File: src/rtl/pcs_tx_code_group.sv
// rtl/pcs_tx_code_group.sv - 1000BASE-X PCS transmit code-group generator
//
// Turns the GMII octet stream into one 8b/10b code group per clock, inserting
// /I1/ /I2/ /S/ /T/ /R/ /V/ and tracking running disparity.
// Code-group bit order: [9] = a (first on the wire) ... [0] = j.
//
// Ports:
//   clk           clock, one code group per rising edge
//   reset         asynchronous, active-high reset
//   tx_en         frame enable from the MAC
//   tx_er         transmit error, only meaningful with tx_en=1
//   txd           octet, bits HGFEDCBA
//   tx_code_group registered code group
//   tx_even       1 when tx_code_group occupies an even slot
//   tx_rd         running disparity after tx_code_group (0 = negative)
//   tx_align_err  one-cycle pulse: tx_en rose on an odd slot
`timescale 1ns/1ps
module pcs_tx_code_group #(
    parameter int CG_WIDTH = 10
) (
    input  logic                clk,
    input  logic                reset,
    input  logic                tx_en,
    input  logic                tx_er,
    input  logic [7:0]          txd,
    output logic [CG_WIDTH-1:0] tx_code_group,
    output logic                tx_even,
    output logic                tx_rd,
    output logic                tx_align_err
);

    // Special code groups in their RD- form; every one used here has an RD+
    // form that is the bitwise complement.
    localparam logic [9:0] K28_5 = 10'b0011111010;
    localparam logic [9:0] K27_7 = 10'b1101101000;  // /S/
    localparam logic [9:0] K29_7 = 10'b1011101000;  // /T/
    localparam logic [9:0] K23_7 = 10'b1110101000;  // /R/
    localparam logic [9:0] K30_7 = 10'b0111101000;  // /V/

    localparam logic [7:0] D5_6  = 8'hC5;
    localparam logic [7:0] D16_2 = 8'h50;

    typedef enum logic [2:0] {
        S_IDLE_K,
        S_IDLE_D,
        S_DATA,
        S_EOP_R1,
        S_EOP_R2
    } state_t;

    state_t              state, state_next;
    logic                start_pend, start_next;
    logic                even_slot;   // parity of the slot being produced now
    logic                align_next;
    logic [CG_WIDTH-1:0] cg_next;
    logic                rd_next;

    // 5b/6b table, RD- column (abcdei)
    function automatic logic [5:0] enc_6b(input logic [4:0] x);
        logic [5:0] s;
        s = 6'b100111;
        case (x)
            5'd0:  s = 6'b100111;
            5'd1:  s = 6'b011101;
            5'd2:  s = 6'b101101;
            5'd3:  s = 6'b110001;
            5'd4:  s = 6'b110101;
            5'd5:  s = 6'b101001;
            5'd6:  s = 6'b011001;
            5'd7:  s = 6'b111000;
            5'd8:  s = 6'b111001;
            5'd9:  s = 6'b100101;
            5'd10: s = 6'b010101;
            5'd11: s = 6'b110100;
            5'd12: s = 6'b001101;
            5'd13: s = 6'b101100;
            5'd14: s = 6'b011100;
            5'd15: s = 6'b010111;
            5'd16: s = 6'b011011;
            5'd17: s = 6'b100011;
            5'd18: s = 6'b010011;
            5'd19: s = 6'b110010;
            5'd20: s = 6'b001011;
            5'd21: s = 6'b101010;
            5'd22: s = 6'b011010;
            5'd23: s = 6'b111010;
            5'd24: s = 6'b110011;
            5'd25: s = 6'b100110;
            5'd26: s = 6'b010110;
            5'd27: s = 6'b110110;
            5'd28: s = 6'b001110;
            5'd29: s = 6'b101110;
            5'd30: s = 6'b011110;
            5'd31: s = 6'b101011;
        endcase
        return s;
    endfunction

    // 3b/4b table, RD- column (fghj); alt selects A7 instead of P7
    function automatic logic [3:0] enc_4b(input logic [2:0] y, input logic alt);
        logic [3:0] s;
        s = 4'b1011;
        case (y)
            3'd0: s = 4'b1011;
            3'd1: s = 4'b1001;
            3'd2: s = 4'b0101;
            3'd3: s = 4'b1100;
            3'd4: s = 4'b1101;
            3'd5: s = 4'b1010;
            3'd6: s = 4'b0110;
            3'd7: s = alt ? 4'b0111 : 4'b1110;
        endcase
        return s;
    endfunction

    function automatic logic [9:0] enc_data(input logic [7:0] d, input logic rd);
        logic [4:0] x;
        logic [2:0] y;
        logic [5:0] s6;
        logic [3:0] s4;
        logic       unbal6, unbal4, rd_mid, alt;
        x      = d[4:0];
        y      = d[7:5];
        s6     = enc_6b(x);
        unbal6 = ($countones(s6) != 3);
        // D7 is balanced but still has distinct RD-/RD+ forms
        if (rd && (unbal6 || x == 5'd7))
            s6 = ~s6;
        rd_mid = rd ^ unbal6;
        // A7 avoids a run of five identical bits across the sub-block seam
        alt = (!rd_mid && (x == 5'd17 || x == 5'd18 || x == 5'd20)) ||
              ( rd_mid && (x == 5'd11 || x == 5'd13 || x == 5'd14));
        s4     = enc_4b(y, alt);
        unbal4 = ($countones(s4) != 2);
        if (rd_mid && (unbal4 || y == 3'd3))
            s4 = ~s4;
        return {s6, s4};
    endfunction

    function automatic logic [9:0] sel_k(input logic [9:0] k, input logic rd);
        return rd ? ~k : k;
    endfunction

    always_ff @(posedge clk or posedge reset) begin
        if (reset) begin
            state         <= S_IDLE_K;
            start_pend    <= 1'b0;
            even_slot     <= 1'b1;
            tx_code_group <= '0;
            tx_even       <= 1'b0;
            tx_rd         <= 1'b0;
            tx_align_err  <= 1'b0;
        end else begin
            state         <= state_next;
            start_pend    <= start_next;
            even_slot     <= ~even_slot;
            tx_code_group <= cg_next;
            tx_even       <= even_slot;
            tx_rd         <= rd_next;
            tx_align_err  <= align_next;
        end
    end

    always_comb begin
        state_next = state;
        start_next = start_pend;
        align_next = 1'b0;
        cg_next    = '0;
        case (state)
            S_IDLE_K: begin
                if (tx_en || start_pend) begin
                    cg_next    = sel_k(K27_7, tx_rd);
                    start_next = 1'b0;
                    state_next = S_DATA;
                end else begin
                    cg_next    = sel_k(K28_5, tx_rd);
                    state_next = S_IDLE_D;
                end
            end
            S_IDLE_D: begin
                // RD+ after K28.5 needs the disparity-flipping /I2/ to get back to RD-
                cg_next    = enc_data(tx_rd ? D16_2 : D5_6, tx_rd);
                state_next = S_IDLE_K;
                if (tx_en) begin
                    align_next = 1'b1;
                    start_next = 1'b1;
                end
            end
            S_DATA: begin
                if (!tx_en) begin
                    cg_next    = sel_k(K29_7, tx_rd);
                    state_next = S_EOP_R1;
                end else if (tx_er) begin
                    cg_next = sel_k(K30_7, tx_rd);
                end else begin
                    cg_next = enc_data(txd, tx_rd);
                end
            end
            S_EOP_R1: begin
                cg_next    = sel_k(K23_7, tx_rd);
                // a second /R/ keeps the next K28.5 on an even slot
                state_next = even_slot ? S_EOP_R2 : S_IDLE_K;
            end
            S_EOP_R2: begin
                cg_next    = sel_k(K23_7, tx_rd);
                state_next = S_IDLE_K;
            end
            default: state_next = S_IDLE_K;
        endcase
        rd_next = tx_rd ^ ($countones(cg_next) != 5);
    end

endmodule
File: config.mk
export PLATFORM = asap7
export DESIGN_NAME = pcs_tx_code_group
export DESIGN_NICKNAME = d
export VERILOG_FILES = /design/src/rtl/pcs_tx_code_group.sv
export SDC_FILE = /design/constraint.sdc
export NUM_CORES = 1
export LEC_CHECK = 0
export BUFFER_PORTS_ARGS = -buffer_cell BUFx2_ASAP7_75t_R
export CORE_MARGIN = 1.5
export CORE_UTILIZATION = 62
export CORNER = TC
export CTS_BUF_LIST = BUFx4_ASAP7_75t_R
export DETAILED_ROUTE_END_ITERATION = 8
export PLACE_DENSITY_LB_ADDON = 0.1
export SETUP_SLACK_MARGIN = 40.0
export SKIP_LAST_GASP = 1
export SLEW_MARGIN = 10
export SYNTH_ARGS = -nofsm -noshare
export SYNTH_HDL_FRONTEND = slang
export SYNTH_SLANG_ARGS = --single-unit
export TNS_END_PERCENT = 20
File: constraint.sdc
# times in ps, capacitances in fF
create_clock -name clk -period 460 [get_ports clk]
set_clock_uncertainty 15 [all_clocks]
set_input_delay 46 -clock clk [delete_from_list [all_inputs] [get_ports clk]]
set_output_delay 46 -clock clk [all_outputs]
set_load 3 [all_outputs]
=== Yosys cells after proc, flatten, opt, wreduce, memory -nomap -nowiden ===
Memories as Yosys holds them, arrays and structs flattened.
Cells that the tools add are included.
Widths: inputs -> output; s select.

* Multiplexer cells: 35
* Add/sub/neg operators: 25
* Bitwise gates (word level): 8
* Equal/unequal tests: 40
* Reduce and logical (&&, ||, !) cells: 31

{| class="wikitable"
|+ Operators with widths
! operator !! count
|-
| $mux 10 || 8
|-
| $pmux 4 s8 || 2
|-
| $pmux 10 s4 || 1
|-
| $mux 6 || 6
|-
| $mux 4 || 8
|-
| $add 1x1->2 || 15
|-
| $eq 5x4->1 const B || 6
|-
| $eq 5x5->1 const B || 6
|-
| $eq 3x3->1 const B || 9
|-
| $add 2x2->3 || 6
|-
| $eq 3x2->1 const B || 6
|-
| $logic_or 1x1->1 || 15
|-
| $not 6->6 || 2
|-
| $eq 5x3->1 const B || 2
|-
| $eq 3x1->1 const B || 3
|-
| $logic_not 3->1 || 3
|-
| $pmux 3 s3 || 1
|-
| $add 3x2->4 || 2
|-
| $logic_and 1x1->1 || 8
|-
| $mux 8 || 1
|-
| $ne 4x2->1 const B || 2
|-
| $not 4->4 || 2
|-
| $mux 3 || 2
|-
| $ne 2x2->1 const B || 3
|-
| other kinds (13) || 20
|}

* Memories: 2
* ROM bits: 384
* Output and inout port bits: 13
* Word-level logic and storage cells: 148
* Register bits after elaboration: 18

{| class="wikitable"
|+ Memories
! name !! depth !! bits a word !! rd ports !! clocked after Yosys merged registers in !! write ports !! line !! RTL
|-
| (no name shown) || 32 || 6 || 1 || 0 || 0 || 62 || <nowiki>case (x)</nowiki>
|-
| (no name shown) || 32 || 6 || 1 || 0 || 0 || 62 ||
|}

=== Depth between registers and ports, before layout ===
Gate-level depths: netlist (run 1).
An unclocked memory read counts as a cell.

* Depth after elaboration: 32
* Mapped depth: 13

=== Worst setup path before layout (run 1) ===
Ideal clock, no wire load.

* Path type: input to register
* From: input txd[2]
* To: register tx_rd
* Cell stages on the path: 12
* Setup time: 23.4 ps
* Required time: 421.6 ps
* Setup slack: 47.7 ps
* Arrival time: 373.9 ps
* Path through: BUFx6f > BUFx12f > OR3x1 > OAI21x1 > OA21x2 > AND5x1 > OR3x1 > XNOR2x2 > XNOR2x2 > AND2x2 > AO21x1 > XNOR2x1

* Word-level cells in the longest chain between the ends: 32
* Elaborated cells between the ends (all ways): 57
* Classes of those cells: add/sub: 17; eq/ne: 10; mux: 13; bitwise: 4; reduce/logical: 12; memory: 1

{| class="wikitable"
|+ Ends and longest elaborated chain
! element !! line !! RTL
|-
| start, declared || 25 || <nowiki>input logic [7:0] txd,</nowiki>
|-
| $mem_v2 32x6 || n/a ||
|-
| $mux 6 || 193 || <nowiki>end else if (tx_er) begin</nowiki>
|-
| $mux 6 || 190 || <nowiki>if (!tx_en) begin</nowiki>
|-
| $mux 6 || 169 || <nowiki>case (state)</nowiki>
|-
| $add 1x1->2 (not written as such) || 125 || <nowiki>unbal6 = ($countones(s6) != 3);</nowiki>
|-
| $add 2x2->3 (not written as such) || 125 ||
|-
| $add 3x2->4 (not written as such) || 125 ||
|-
| $ne 4x2->1 || 125 ||
|-
| (+17 left out) || n/a ||
|-
| $pmux 10 s4 * || 169 ||
|-
| $add 1x1->2 (not written as such) || 210 || <nowiki>rd_next = tx_rd ^ ($countones(cg_next) != 5);</nowiki>
|-
| $add 2x2->3 (not written as such) || 210 ||
|-
| $add 3x3->4 (not written as such) || 210 ||
|-
| $add 4x2->5 (not written as such) * || 210 ||
|-
| $ne 5x3->1 * || 210 ||
|-
| $xor 1x1->1 * || 210 ||
|-
| net rd_next || 56 || <nowiki>logic rd_next;</nowiki>
|-
| end signal, assigned || 159 || <nowiki>tx_rd <= rd_next;</nowiki>
|-
| end, declared || 28 || <nowiki>output logic tx_rd,</nowiki>
|}

Mark *: on every way through the listed nets, which the timed path passes. The rest lies on a longest branch. The select of a mux whose other input is x is not followed.
A chain may end at the register's enable or synchronous reset.

=== Worst setup path after layout (run 1) ===
* From: register state[1]
* To: register tx_rd

* Word-level cells in the longest chain between the ends: 9
* Elaborated cells between the ends (all ways): 18
* Classes of those cells: add/sub: 9; eq/ne: 5; mux: 1; bitwise: 1; reduce/logical: 2

{| class="wikitable"
|+ Ends and longest elaborated chain
! element !! line !! RTL
|-
| start, declared || 51 || <nowiki>state_t state, state_next;</nowiki>
|-
| start signal, assigned || 154 || <nowiki>state <= state_next;</nowiki>
|-
| $eq 3x2->1 / $eq 3x3->1 (equally long branches) || 169 ||
|-
| $reduce_or 2->1 (no source line) || n/a ||
|-
| $pmux 10 s4 * || 169 ||
|-
| $add 1x1->2 (not written as such) || 210 ||
|-
| $add 2x2->3 (not written as such) || 210 ||
|-
| $add 3x3->4 (not written as such) || 210 ||
|-
| $add 4x2->5 (not written as such) * || 210 ||
|-
| $ne 5x3->1 * || 210 ||
|-
| $xor 1x1->1 * || 210 ||
|-
| net rd_next || 56 ||
|}

Mark *: on every way through the listed nets, which the timed path passes. The rest lies on a longest branch.

==> metrics.md, run 1 <==
| Metric | Value |
|---|---|
| Depth of the worst register-to-register path | `10` |
| Fmax | `around 2.4 GHz` |
| Vias per cell | `between 6 and 7` |
| GRT Total Usage | `between 7 and 8%` |
| Port Buf Inserts | `24` |
| Syn avg cell area | `0.122 um2` |
| Total Power | `between 500 and 600 uW` |
| Finish-stage setup viols | `0` |
| Worst-path clk slew | `20 ps` |
| Simple logic cell fraction of the synthesized area | `29.0%` |
| Die Width | `about 10 um` |
| Worst Setup SP | `state[1]` |
| Die ar. | `between 100 and 150 um2` |
| Via count | `2631` |
| Setup TNS | `0 ps` |
| Kind of critical path | `reg2reg` |
| Commonest non-fill, non-tap cell in the layout | `INVx1` |
| Initial Util | `between 60% and 70%` |
| Leak | `about 0.027 uW` |
| R2R Setup Slk | `a little under 50 ps` |
| PwrDens | `13700 nW/um2` |
| Startpoint Class | `flop` |
| Max-cap check violation count | `0` |
| Clock Latency Late Sink | `between 50 and 60 ps` |
| Compound-cell area share of the yosys netlist | `between 20% and 30%` |
| Share of cells above drive strength 1 | `~37%` |
| Slew HR | `a little over half` |
| Final wirelength | `650 um` |
| Distinct cell type count after synthesis | `46` |
| Cell Area, Synth | `approximately 34 um2` |
| First-pass GRT wire length | `approximately 1100 um` |
| Gpl congestion | `0.522` |
| Drt drc | `0` |
| Worst Tran Pin Value | `approximately 140 ps` |
| DR WL/cell | `between 1.5 and 2 um` |
| DRT Pass-1 Iters | `4` |
| Final Hold Vio Count | `0` |
| Worst-case clock buffer depth | `2` |
| YS warnings | `1` |
| H-tree levels | `1` |
| CP required | `479 ps` |
| Final Cycle Share | `between 80% and 90%` |
| Core area | `about 54 um2` |
| CP Cell Sequence | `BUFx3 > OR2x2 > AO21x1 > AND3x1 > OR3x1 > XNOR2x2 > XNOR2x2 > AND2x2 > AO21x1 > XNOR2x1` |
| Gate Count Post-Synth | `about 280` |
| Vias in the first global route | `roughly 2400` |
| Io pins | `25` |
| CTS tree | `built` |
| Max Fanout on Critical Path | `8` |
| Hold Slack | `between 9 and 10 ps` |
| Hold buffers post-CTS | `0` |
| XOR/XNOR Fraction of Synth Area | `under 10%` |
| Critical path data arrival time | `431 ps` |
| Critical Path End Type | `flop` |
| Largest family of logic cells by synthesized area | `simple AND/OR/NAND/NOR gates` |
| Dpl hpwl | `~520 um` |
| Worst IR Drop VDD | `3.22 mV` |
| Pre-CTS WS | `around 10 ps` |
| Crit path setup slack, layout | `slightly below 50 ps` |
| GRT overflow | `0` |
| Run status | `completed` |
| Post-synthesis adder-cell area fraction | `between 1.5 and 2%` |
| Rows | `27` |
| Max stage delay on crit path | `92 ps` |
| Final Max Slew Viols | `0` |
| Cts bufs inserted | `3` |
| Seq/Total Area, Yosys | `~20%` |
| Critical register-to-register path endpoint | `tx_rd` |
| R2R Path Start | `state[1]` |
| Crit-path slowest cell | `DFFASRHQNx1` |
| Area delta synth->final | `11.5%` |
| Most frequent cells in the layout | `INVx1 (35), BUFx2 (25), AND3x1 (19)` |
| Final core occ | `around 70%` |
| Antenna Nets Post-Route | `0` |
| Final Critical Period | `between 400 and 500 ps` |
| Largest net degree at the start of global routing | `29` |
| # diodes | `0` |
| Nets@finish | `340` |
| Clk sinks | `18` |
| Seq cells post-synth | `18` |
| CTS root buf | `BUFx4` |
| Initial DRC count | `between 90 and 100` |
| Unrepaired setup endpoints after global routing | `no` |
| Hold Path Class | `in2async` |
| Die Ht | `around 10 um` |
timing repair:
action,in CTS,in global routing
gates resized for setup,0,2
setup endpoints to repair,1,1
setup buffers,1,2
cloned,0,1
endpoints found under the hold margin,0,0
flip-flops by register name (all words and copies together), names as in the netlist:
signal	flops
tx_code_group	10
state	3
even_slot	1
start_pend	1
tx_align_err	1
tx_even	1
tx_rd	1
report_power, final:
group	total (uW)	switching (uW)	internal, uW
registers	87.0	13.2	73.8
clock network	26.7	14.4	12.4
logic	412	200	212
total	526	227	298
synth_stat cells, drive strengths merged:
library cell	n	area (um2)
NAND2	14	1.22
AO211	1	0.233
MAJ	4	0.554
OR4	9	0.933
NOR2	14	1.28
AO221	6	0.875
AOI22	1	0.146
AND2	13	1.14
OAI22	1	0.146
OA21	9	0.919
OA31	4	0.875
XOR2	7	1.14
OR3	15	1.31
AND5	2	0.233
TIEHI	1	0.0437
OAI21	8	0.933
AO22	1	0.131
NOR3	2	0.452
AND4	5	0.510
OA211	12	1.40
AND3	19	1.66
XNOR2	12	2.00
AO222	1	0.175
DFFASRHQN	18	6.82
AOI21	5	0.583
AO32	6	0.700
OR2	10	0.904
AO21	16	1.40
NAND3	2	0.321
AOI211	5	0.875
BUF	22	2.70
AOI221	1	0.204
INV	36	1.57
stage by stage:
step | instance area, um2 | cells
floorplan | 35.1 | 299
global placement | 37.6 | 373
detailed placement | 37.6 | 373
CTS | 38.0 | 378
global route | 38.4 | 381
finish | 38.4 | 381
metal layers:
layer	wire, um	track usage (%)	vias to the layer above
M1	-	-	1058
M2	236	14.7	1412
M3	353	16.0	135
M4	39	1.20	22
M5	16	1.74	2
M6	0	0.0583	2
M7	3	0.374	-
cell type report:
type | count | area (um2)
timing repair buffer | 46 | 3.95
sequential | 18 | 6.82
inverter | 36 | 1.60
clock inverter | 1 | 0.0583
tap | 54 | 1.57
multi-input combinational | 205 | 23.3
tie | 18 | 0.787
fill | 314 | 15.6
clock buffer | 3 | 0.306
worst max path at each step:
stage               slack (ps)     to  cells past startpoint
floorplan                   48  tx_rd                     12
global placement            15  tx_rd                     12
detailed placement          10  tx_rd                     12
CTS                         44  tx_rd                     10
global route                40  tx_rd                     10
finish                      49  tx_rd                     10
worst max-delay path, delay by kind of cell (launching register included):
kind / cells / cell delay (ps)
buffers and inverters: 1 / 39
and+or+nand+nor: 4 / 111
AOI/OAI and AO/OA: 2 / 53
DFF: 1 / 92
xor gates and xnor gates: 3 / 82
logic make-up (layout without fill, tap and decap cells):
| group | Yosys count | after routing |
|---|---|---|
| AO/OA/AOI/OAI | 77 | 77 |
| XOR/XNOR | 19 | 19 |
| adder cells (fa/ha/maj) | 4 | 4 |
| buffers and inverters | 58 | 86 |
| flip-flops | 18 | 18 |
| other | 1 | 18 |
| AND/OR/NAND/NOR | 105 | 105 |
Note: power is estimated with default switching activity, not from simulation.
==> run 2, diff against run 1 <==
CELL_PAD_IN_SITES_DETAIL_PLACEMENT = 0   (was unset)
CELL_PAD_IN_SITES_GLOBAL_PLACEMENT = 1   (was unset)
CORE_UTILIZATION = 49   (was 62)
==> metrics.md, run 2 (synthesized netlist as in run 1, its figures left out) <==
| Metric | Value |
|---|---|
| Drt drc | `0 (unchanged)` |
| Most frequent cells in the layout | `INVx1 (36), BUFx2 (24), AND3x1 (19)` |
| Run status | `completed` |
| Sw Pwr | `224 uW (-1.6%)` |
| Via count | `2592 (-1.5%)` |
| Worst IR Drop VDD | `3.12 mV (-3.4%)` |
| Dpl hpwl | `525 um (+0.61%)` |
| Critical path data arrival time | `431 ps (about the same)` |
| Placed Area | `37.5 um2 (about the same)` |
| Vias per cell | `6.75 (-2.3%)` |
| DRT M2 WL | `253 um (+7.2%)` |
| Worst-path clk slew | `22 ps (+2 ps)` |
| Largest net degree at the start of global routing | `35 (+21%)` |
| Io pins | `25 (unchanged)` |
| First-pass GRT wire length | `1110 um (+5.4%)` |
| Max-cap check violation count | `0 (unchanged)` |
| Initial DRC count | `44 (-52%)` |
| Die ar. | `129 um2 (+19%)` |
| Clk sinks | `18 (unchanged)` |
| Total Power | `517 uW (-1.7%)` |
| Unrepaired setup endpoints after global routing | `no` |
| Hold buffers post-CTS | `0 (unchanged)` |
| Gpl congestion | `0.533 (+2.1%)` |
| Core area | `67.4 um2 (+25%)` |
| Max stage delay on crit path | `67 ps (-25 ps)` |
| Setup TNS | `0 ps (unchanged)` |
| H-tree levels | `1 (unchanged)` |
| Internal | `294 uW (-1.7%)` |
| Vias in the first global route | `2381 (-0.38%)` |
| Buf/Inv on CP | `1 (unchanged)` |
| Switching part of the total | `43.2% (about the same)` |
| Clock power frac | `5.1% (about the same)` |
| Sequential power share | `15.9% (-0.6 points)` |
| # diodes | `0 (unchanged)` |
| Port Buf Inserts | `24 (unchanged)` |
| CP Cell Sequence | `BUFx6f > OR3x1 > OA211x2 > AO221x1 > OR3x1 > AOI211x1 > AO211x2 > XNOR2x1 > XNOR2x1 > XNOR2x1` |
| GRT Total Usage | `6.41% (-0.67 points)` |
| DR WL M3 | `349 um (-1.1%)` |
| CP delay by family, top | `compound AO/OA/AOI/OAI gates` |
| Cell area after layout | `38.1 um2 (-0.57%)` |
| Antenna Nets Post-Route | `0 (unchanged)` |
| CTS tree | `built` |
| CP required | `482 ps (+2 ps)` |
| DRT Pass-1 Iters | `2 (-2)` |
| Hold Path Class | `in2async` |
| Max Fanout on Critical Path | `34 (+26)` |
| Fmax | `2.44 GHz (+0.43%)` |
| Startpoint Class | `flop` |
| Final core occ | `56.6% (-15 points)` |
| Leak | `0.0262 uW (-2.0%)` |
| Area delta synth->final | `10.9%` |
| Biggest regs | `tx_code_group: 10 flops, state: 3 flops` |
| Final wirelength | `653 um (+0.46%)` |
| PwrDens | `13600 nW/um2 (-1.1%)` |
| Final Critical Period | `410 ps (-1.74 ps)` |
| Top reg by flops | `tx_code_group` |
| Crit-path slowest cell | `DFFASRHQNx1` |
| Cts bufs inserted | `3 (unchanged)` |
| Commonest non-fill, non-tap cell in the layout | `INVx1` |
| Finish-stage setup viols | `0 (unchanged)` |
| Rows | `30 (+11%)` |
| CP dominant cell by count | `XNOR2x1` |
| Final Max Slew Viols | `0 (unchanged)` |
| Clock Latency Late Sink | `51 ps (about the same)` |
| Kind of critical path | `reg2reg` |
| CTS root buf | `BUFx4` |
| GRT overflow | `0 (unchanged)` |
| Share of cells above drive strength 1 | `36.1% (-0.89 points)` |
| Die Ht | `11.4 um (+8.9%)` |
| Hold Slack | `8.49 ps (-1.16 ps)` |
| Filler cells | `399 (+27%)` |
| Final Hold Vio Count | `0 (unchanged)` |
| Logic pwr share | `78.9% (+0.5 points)` |
| DR WL/cell | `1.70 um (-0.32%)` |
| Initial Util | `51.1% (-13 points)` |
| Worst-case clock buffer depth | `2 (unchanged)` |
| Largest register FFs | `10 (unchanged)` |
| Critical Path End Type | `flop` |
| Worst Tran Pin Value | `150 ps (+6.11 ps)` |
| Final Cycle Share | `89.1% (-0.38 points)` |
| M4 wire len | `37 um (-5.1%)` |
| Nets@finish | `337 (-0.88%)` |
| Slew HR | `53.0% (-1.9 points)` |
| Die Width | `11.4 um (+8.9%)` |
| R2R Setup Slk | `50 ps (+2 ps)` |
[run 2: changes by cell type in the layout (fill, tap and decap cells not counted)]
cell / before / now
BUFx2: 25 / 24
BUFx6f: 5 / 3
INVx1: 35 / 36
INVx3: 1 / 0
[run 2: final cells by class]
type | instances | area, um2 | area share (%)
tie | 18 | 0.787 | 2.06
inverter | 36 | 1.57 | 4.13
clock inverter | 1 | 0.0583 | 0.153
timing repair buffer | 43 | 3.59 | 9.40
clock buffer | 3 | 0.306 | 0.803
tap | 60 | 1.75 | 4.59
sequential | 18 | 6.82 | 17.9
multi-input combinational | 205 | 23.3 | 61.0
[run 2: worst reg2reg max path: cells and delay by family, from the launching register on]
kind	cells	stage delay, ps
DFF	1	67
xor gates and xnor gates	3	75
AOI/OAI and AO/OA	4	121
buffers and inverters	1	33
and+or+nand+nor	2	84
[run 2: routing by layer]
metal  share of wire, %  global-route usage [%]
M6                    0                       0
M5                  1.8                    1.38
M2                   39                    14.4
M3                   53                    13.9
M7                    0                       0
M4                  5.7                    1.08
[run 2: worst paths after layout]
check                               start               end  cells after the start
worst max-delay path                tx_rd             tx_rd                     10
max in group asynchronous           reset         even_slot                      2
worst max register to register      tx_rd             tx_rd                     10
min in group clk                    tx_en          state[0]                      3
worst min register to register  even_slot         even_slot                      0
worst min-delay path                reset  tx_code_group[4]                      2
[run 2: power groups by stage]
stage,clock [uW],sequential [uW],combinational (uW)
6_report,26.6,82.5,408
3_3_place_gp,0,86.7,402
4_1_cts,26.7,85.7,403
5_1_grt,27.8,83.6,426
2_1_floorplan,0,81.8,368
3_5_place_dp,0,87.0,403
[run 2: what timing repair did]
item,4_1_cts,5_1_grt
setup endpoints to repair,1,1
resized for setup,0,0
pin swaps,0,0
gates cloned,0,0
setup buffers,1,1
[run 2: per-stage QoR]
| stage | worst slack [ps] | instances |
|---|---|---|
| after global routing | 42.4 | 384 |
| after global placement | 17.1 | 378 |
| after detailed placement | 13.3 | 378 |
| after CTS | 48.1 | 383 |
| final | 50.3 | 384 |
| after floorplan | 47.7 | 299 |
